===== src/rtl/rv32i_insn_encoder.sv =====
// RV32I instruction encoder: packs field bundles into 32-bit words over a valid/ready
// stream, tags each word with its byte address and flags bad immediates.
module rv32i_insn_encoder #(
  parameter logic [31:0] BASE_ADDR = 32'h0000_0000,
  parameter int unsigned CNT_W     = 16
) (
  input  logic             clk,
  input  logic             rst_n,
  input  logic             in_valid,
  output logic             in_ready,
  input  logic [2:0]       in_fmt,
  input  logic [6:0]       in_opcode,
  input  logic [4:0]       in_rd,
  input  logic [4:0]       in_rs1,
  input  logic [4:0]       in_rs2,
  input  logic [2:0]       in_funct3,
  input  logic [6:0]       in_funct7,
  input  logic [31:0]      in_imm,
  input  logic             addr_load,
  input  logic [31:0]      addr_load_val,
  output logic             out_valid,
  input  logic             out_ready,
  output logic [31:0]      out_insn,
  output logic [31:0]      out_addr,
  output logic             out_err,
  output logic [CNT_W-1:0] insn_count,
  output logic [7:0]       err_count
);

  typedef enum logic [2:0] {
    FMT_R   = 3'd0,
    FMT_I   = 3'd1,
    FMT_ISH = 3'd2,
    FMT_S   = 3'd3,
    FMT_B   = 3'd4,
    FMT_U   = 3'd5,
    FMT_J   = 3'd6,
    FMT_ILL = 3'd7
  } fmt_e;

  fmt_e        w_fmt;
  logic [31:0] w_insn;
  logic        w_err;
  logic        w_hi11_ok;
  logic        w_hi12_ok;
  logic        w_hi20_ok;
  logic        w_accept;
  logic        w_handoff;
  logic [31:0] w_load_addr;
  logic [31:0] w_addr;

  logic             r_out_valid;
  logic [31:0]      r_out_insn;
  logic [31:0]      r_out_addr;
  logic             r_out_err;
  logic [31:0]      r_ptr;
  logic [CNT_W-1:0] r_insn_count;
  logic [7:0]       r_err_count;

  assign w_fmt = fmt_e'(in_fmt);

  // Sign-extension checks: the upper bits must all be copies of the field's top bit.
  assign w_hi11_ok = (&in_imm[31:11]) | ~(|in_imm[31:11]);
  assign w_hi12_ok = (&in_imm[31:12]) | ~(|in_imm[31:12]);
  assign w_hi20_ok = (&in_imm[31:20]) | ~(|in_imm[31:20]);

  always_comb begin
    w_insn = '0;
    w_err  = 1'b0;
    case (w_fmt)
      FMT_R: begin
        w_insn = {in_funct7, in_rs2, in_rs1, in_funct3, in_rd, in_opcode};
      end
      FMT_I: begin
        w_insn = {in_imm[11:0], in_rs1, in_funct3, in_rd, in_opcode};
        w_err  = ~w_hi11_ok;
      end
      FMT_ISH: begin
        w_insn = {in_funct7, in_imm[4:0], in_rs1, in_funct3, in_rd, in_opcode};
        w_err  = |in_imm[31:5];
      end
      FMT_S: begin
        w_insn = {in_imm[11:5], in_rs2, in_rs1, in_funct3, in_imm[4:0], in_opcode};
        w_err  = ~w_hi11_ok;
      end
      FMT_B: begin
        w_insn = {in_imm[12], in_imm[10:5], in_rs2, in_rs1, in_funct3,
                  in_imm[4:1], in_imm[11], in_opcode};
        w_err  = ~w_hi12_ok | in_imm[0];
      end
      FMT_U: begin
        w_insn = {in_imm[31:12], in_rd, in_opcode};
        w_err  = |in_imm[11:0];
      end
      FMT_J: begin
        w_insn = {in_imm[20], in_imm[10:1], in_imm[11], in_imm[19:12], in_rd, in_opcode};
        w_err  = ~w_hi20_ok | in_imm[0];
      end
      default: begin
        w_insn = '0;
        w_err  = 1'b1;
      end
    endcase
  end

  assign in_ready    = ~r_out_valid | out_ready;
  assign w_accept    = in_valid & in_ready;
  assign w_handoff   = r_out_valid & out_ready;
  assign w_load_addr = addr_load_val & 32'hFFFF_FFFC;
  assign w_addr      = addr_load ? w_load_addr : r_ptr;

  always_ff @(posedge clk or negedge rst_n) begin
    if (!rst_n) begin
      r_out_valid  <= 1'b0;
      r_out_insn   <= '0;
      r_out_addr   <= '0;
      r_out_err    <= 1'b0;
      r_ptr        <= BASE_ADDR;
      r_insn_count <= '0;
      r_err_count  <= '0;
    end else begin
      if (w_accept) begin
        r_out_valid <= 1'b1;
        r_out_insn  <= w_insn;
        r_out_addr  <= w_addr;
        r_out_err   <= w_err;
        r_ptr       <= w_addr + 32'd4;
      end else begin
        if (addr_load) r_ptr <= w_load_addr;
        if (w_handoff) r_out_valid <= 1'b0;
      end
      // Counters reflect the word leaving this cycle, not the one being loaded.
      if (w_handoff) begin
        r_insn_count <= r_insn_count + CNT_W'(1);
        if (r_out_err && (r_err_count != 8'hFF)) r_err_count <= r_err_count + 8'd1;
      end
    end
  end

  assign out_valid  = r_out_valid;
  assign out_insn   = r_out_insn;
  assign out_addr   = r_out_addr;
  assign out_err    = r_out_err;
  assign insn_count = r_insn_count;
  assign err_count  = r_err_count;

endmodule


===== config.mk =====
export PLATFORM = asap7
export DESIGN_NAME = rv32i_insn_encoder
export DESIGN_NICKNAME = d
export VERILOG_FILES = /design/src/rtl/rv32i_insn_encoder.sv
export SDC_FILE = /design/constraint.sdc
export NUM_CORES = 1
export LEC_CHECK = 0
export ABC_CLOCK_PERIOD_IN_PS = 303
export BUFFER_PORTS_ARGS = -buffer_cell BUFx2_ASAP7_75t_R
export CAP_MARGIN = 20
export CORE_UTILIZATION = 35
export CORNER = BC
export CTS_CLUSTER_SIZE = 14
export DETAILED_ROUTE_END_ITERATION = 10
export GPL_TIMING_DRIVEN = 0
export REMOVE_ABC_BUFFERS = 1
export SLEW_MARGIN = 10
export SYNTH_ARGS = -nofsm -noshare
export SYNTH_HDL_FRONTEND = slang
export SYNTH_SLANG_ARGS = --single-unit

===== constraint.sdc =====
# times in ps, capacitances in fF
create_clock -name clk -period 303 [get_ports clk]
set_input_delay 60.6 -clock clk [delete_from_list [all_inputs] [get_ports clk]]
set_output_delay 60.6 -clock clk [all_outputs]
set_load 10 [all_outputs]

After elaboration in Yosys (flattened, before gate mapping)
Cells that the tools add are included.
{ "word_totals": {"regBits": 122, "inputBits": 104, "output_inout_bits": 91, "wordCells": 51} }
{ "classes": {"n_addsub": 3, "n_eq_ne": 7, "n_mux": 6, "n_bitwise": 15, "n_reduce_logical": 13} }
{ "op_table": {"columns": ["cell", "n"], "rows": [
  ["32-bit one-hot mux with 7 select lines", 1],
  ["32-bit 2-to-1 mux", 2],
  ["32-bit by 3-bit adder with 32-bit output (second input constant)", 1],
  ["27-bit OR reduction", 1],
  ["12-bit OR reduction", 2],
  ["21-bit AND reduction", 1],
  ["21-bit OR reduction", 1],
  ["20-bit AND reduction", 1],
  ["20-bit OR reduction", 1],
  ["16-bit by 1-bit adder with 16-bit output (second input constant)", 1],
  ["12-bit AND reduction", 1],
  ["3-bit equality test (second input constant)", 3],
  ["8-bit by 1-bit adder with 8-bit output (second input constant)", 1],
  ["8-bit != test (second input constant)", 1],
  ["1-bit inverter", 7],
  ["3-bit by 2-bit equality test with 1-bit output (second input constant)", 2],
  ["1-bit bitwise OR", 6],
  ["1-bit one-hot mux with 6 select lines", 1],
  ["3-bit by 1-bit equality test with 1-bit output (second input constant)", 1],
  ["3-bit logical NOT", 1],
  ["1-bit bitwise AND", 2],
  ["1-bit 2-to-1 mux", 2],
  ["2-bit AND reduction", 1],
  ["2-bit nonzero test", 1],
  ["2 further kinds", 2]
]} }

Longest topological paths before layout
{ "depth": {"word_depth": 6, "depth_mapped": 9, "mapped_depth_nobuf": 6} }

Worst setup path after synthesis
No wires, ideal clock.
{ "synth_path": {"path_kind": "input-to-reg", "startpoint": "input port addr_load", "endpoint": "register r_ptr[27]", "setup_time_ps": 14.7, "arrival_ps": 223.3, "required_time_ps": 288.3, "setup_slack_ps": 65.0, "path_stages": 8, "n_path_buf": 2, "path_cell_list": "INVx2 BUFx6f NAND2x1 AND5x2 AND3x1 BUFx3 AND3x1 XOR2x2"} }
{ "synth_via": {"elab_chain_len": 3} }
{ "synth_rtl": {"columns": ["item", "line_no", "source"], "rows": [
  ["start: declaration", "19", "input logic addr_load,"],
  ["32-bit 2-to-1 mux (*)", null, null],
  ["32-bit by 3-bit adder with 32-bit output", "127", "r_ptr <= w_addr + 32'd4;"],
  ["32-bit 2-to-1 mux (*)", "122", "if (w_accept) begin"],
  ["end signal: assignment", "127", null],
  ["end signal: assignment", "129", "if (addr_load) r_ptr <= w_load_addr;"],
  ["end: declaration", "56", "logic [31:0] r_ptr;"]
]} }
Mark *: on every way between the ends. The rest lies on a longest branch, timed or not.
A chain may end at the register's enable or synchronous reset.

Final worst setup path
{ "layout_path": {"startpoint": "register r_out_valid, in the netlist out_valid", "endpoint": "register r_ptr[17]"} }
{ "layout_via": {"elab_chain_len": 4} }
{ "layout_rtl": {"columns": ["item", "line_no", "source"], "rows": [
  ["start: declaration", "52", "logic r_out_valid;"],
  ["start signal: assignment", "114", "r_out_valid <= 1'b0;"],
  ["start signal: assignment", "123", "r_out_valid <= 1'b1;"],
  ["start signal: assignment", "130", "if (w_handoff) r_out_valid <= 1'b0;"],
  ["1-bit inverter", "106", "assign in_ready = ~r_out_valid | out_ready;"],
  ["1-bit bitwise OR", "106", null],
  ["1-bit bitwise AND", "107", "assign w_accept = in_valid & in_ready;"],
  ["32-bit 2-to-1 mux", "122", null]
]} }
Every way passes these cells.

==> reports/qor.yml <==
synth:
  seq_area_frac_synth_pct: 46.96
  synthArstFlopShare_pct: 100.0
  synthFlopType: "DFFASRHQNx1"
  ys_types: 39
  syn_area_per_cell_um2: 0.1463
  syn_inst: 673
  syn_area_um2: 98.47
  synth_seq_cells: 122
  ys_warn_count: 1
power:
  p_per_area_mw_per_mm2: 18490
  p_total_mw: 2.329
  p_leak_nw: 64.28
  ir_worst_vdd_mv: 5.993
routing:
  vias: 7305
  first_pass_iters: 4
  wl_per_cell_um: 2.036
  viasPerCell: 6.522
  routed_wirelength_um: 2280
  drt-initial-drc-count: 124
  drc: 0
  ant_nets: 0
cells_and_area:
  syn_to_final_growth_pct: 27.94
  nets: 1089
  diodes: 0
  drive_above_1_share_pct: 40.58
status:
  status: "completed"
setup_path:
  crit_fanout: 56
  worstSetupStartpointType: "register"
  crit_type: "register to register"
  critPathSlowestCell: "DFFASRHQNx1"
  r2r-start: "out_valid"
  startpoint: "out_valid"
  path_cells: "OR2x2 > AND2x6 > AND5x2 > AND3x2 > AND5x1 > XNOR2x2"
  r2r_slack_ps: 9
  cpPeakStageDelay_ps: 49
  arrival_ps: 341
  cp_data_required_time_ps: 350
  endpoint_kind: "register"
timing:
  worstMarginPinSlew_ps: 115.8
  grt_setup_unrepaired: "no"
  fin_skew_ps: 3.745
  min_period_over_period_pct: 97.09
  finalSetupTns_ps: 0
  slew_violations: 0
  fmax_ghz: 3.399
  finalSetupViolCount: 0
  relSlewSlack_pct: 63.82
  finalHoldViolCount: 0
  min_period_ps: 294.2
floorplanning:
  initial_utilization_pct: 35.72
  core_um2: 275.7
  rows: 61
  die_w_um: 18.77
  dieArea_um2: 352.4
  fp.dieH_um: 18.77
  io_pins: 195
clock_tree:
  cts-buffers-inserted: 17
  worstSkewPairLatency_ps: 62
  clock-sinks: 122
  postCtsHoldBufs: 0
  clock_path_buffers: 2
  clk_pin_slew_ps: 12
  clockRootBuffer: "BUFx4"
  htree_num_levels: 4
  cts_tree: "built"
global_route:
  m2_usage_pct: 18.07
  grt_usage_pct: 7.930
  grt_pass1_vias: 6777
  grt_pass1_wl_um: 3507
  use_m4_pct: 3.692
  grt_max_degree: 61
  grt_overflow: 0
  use_m3_pct: 14.21
  gr-max-usage-layer: "M2"
run:
  maxCapViolations: 0
worst_hold_path:
  min_path_type: "input port to async pin"
placed_design:
  gp_congestion: 0.5325
  hpwl_um: 1726
  io_buffer_count: 192
per-layer routing:
layer / vias up / wire [um]
M7: - / 0
M6: 0 / 0
M5: 0 / 149
M4: 128 / 244
M3: 411 / 1002
M2: 4000 / 884
M1: 2766 / -
state kept, by name, indices dropped and copies added (netlist names):
register	flops
insn_count	16
out_addr	32
r_ptr	32
out_err	1
err_count	8
out_insn	32
out_valid	1
placed cells by master (no fill, tap or decap), drive strengths merged, types with 5 or more instances in the layout:
cell type and count:
BUF 220, DFFASRHQN 122, TIEHI 122, INV 117
OA21 56, AO21 55, AND2 51, NAND2 44
XNOR2 31, AND3 26, AO221 21, OR3 18
XOR2 15, AND4 13, OR4 13, OAI21 11
AO22 10, NOR2 10, OR2 8, AND5 7
OA211 5
kinds of logic (layout without fill, tap and decap cells):
group                     after synthesis  after routing  synth area share, %
AOI/OAI and AO/OA                     170            170                18.77
and+or+nand+nor                       201            201                19.57
DFF                                   122            122                46.96
xor gates and xnor gates               46             46                7.625
other                                   1            122              0.04442
buffers and inverters                 133            337                7.018
cell usage after synthesis, types with 3 or more instances:
master,number,area (um2)
BUFx3,3,0.2624
NAND2x1,44,3.849
AND5x1,5,0.5832
OR3x1,15,1.312
AOI21x1,4,0.4666
OA211x2,5,0.5832
OR2x2,8,0.6998
BUFx2,22,1.604
AND3x1,26,2.274
OA21x2,56,5.715
BUFx6f,3,0.4374
AND2x2,51,4.461
XNOR2x2,30,4.811
INVx1,104,4.549
AO22x1,10,1.312
OR4x1,11,1.123
OAI21x1,11,1.283
AO21x1,55,4.811
NOR3x1,3,0.4811
XOR2x1,8,1.400
AO221x1,21,3.062
AO222x2,4,0.6998
AND4x1,13,1.327
XOR2x2,7,1.123
OR5x1,4,0.4666
NOR2x1,10,0.8748
NAND3x1,4,0.6415
DFFASRHQNx1,122,46.25
area by class of cell:
class                           instances  area [um2]
Multi-Input combinational cell        417       45.43
Tie cell                              122       5.336
Timing Repair Buffer                  200       15.64
Clock inverter                         12       1.050
Sequential cell                       122       46.25
Tap cell                              122       3.558
Inverter                              105       4.651
Clock buffer                           20       4.068
Fill cell                            1491       149.7
final timing paths:
check	endpoint	cells past startpoint
max in group asynchronous	insn_count[6]	3
min reg2reg	r_ptr[0]	1
max reg2reg	r_ptr[17]	6
max	r_ptr[17]	6
min	out_addr[9]	1
min in group clk	out_insn[5]	2
repair_timing:
action | 4_1_cts | 5_1_grt
setup buffers | 0 | 4
gates resized for setup | 6 | 0
pin swaps | 0 | 2
gates cloned | 0 | 0
setup endpoints to repair | 25 | 3
worst max-delay path: cells and delay by family (launching register included):
family,cells,cell delay [ps]
xor gates and xnor gates,1,22
and+or+nand+nor,5,185
DFF,1,49
power breakdown:
part | total, mW | leakage [nW] | switching [mW] | internal [mW]
combinational | 0.898 | 45.1 | 0.578 | 0.320
sequential | 0.746 | 14.5 | 0.0751 | 0.670
clock | 0.685 | 4.68 | 0.284 | 0.402
metrics by stage:
step	setup WS, ps	util [%]	hold slack (ps)	area [um2]	std cells
after global routing	1.985	45.70	0.05922	126.0	1120
final	8.832	45.70	1.338	126.0	1120
after CTS	4.229	45.57	1.508	125.6	1116
after floorplan	-26.11	-	34.27	101.5	766
after global placement	-108.9	43.17	35.39	119.0	1080
after detailed placement	-113.5	43.66	35.89	120.4	1084
No activity file was read; power rests on OpenSTA's default activity.
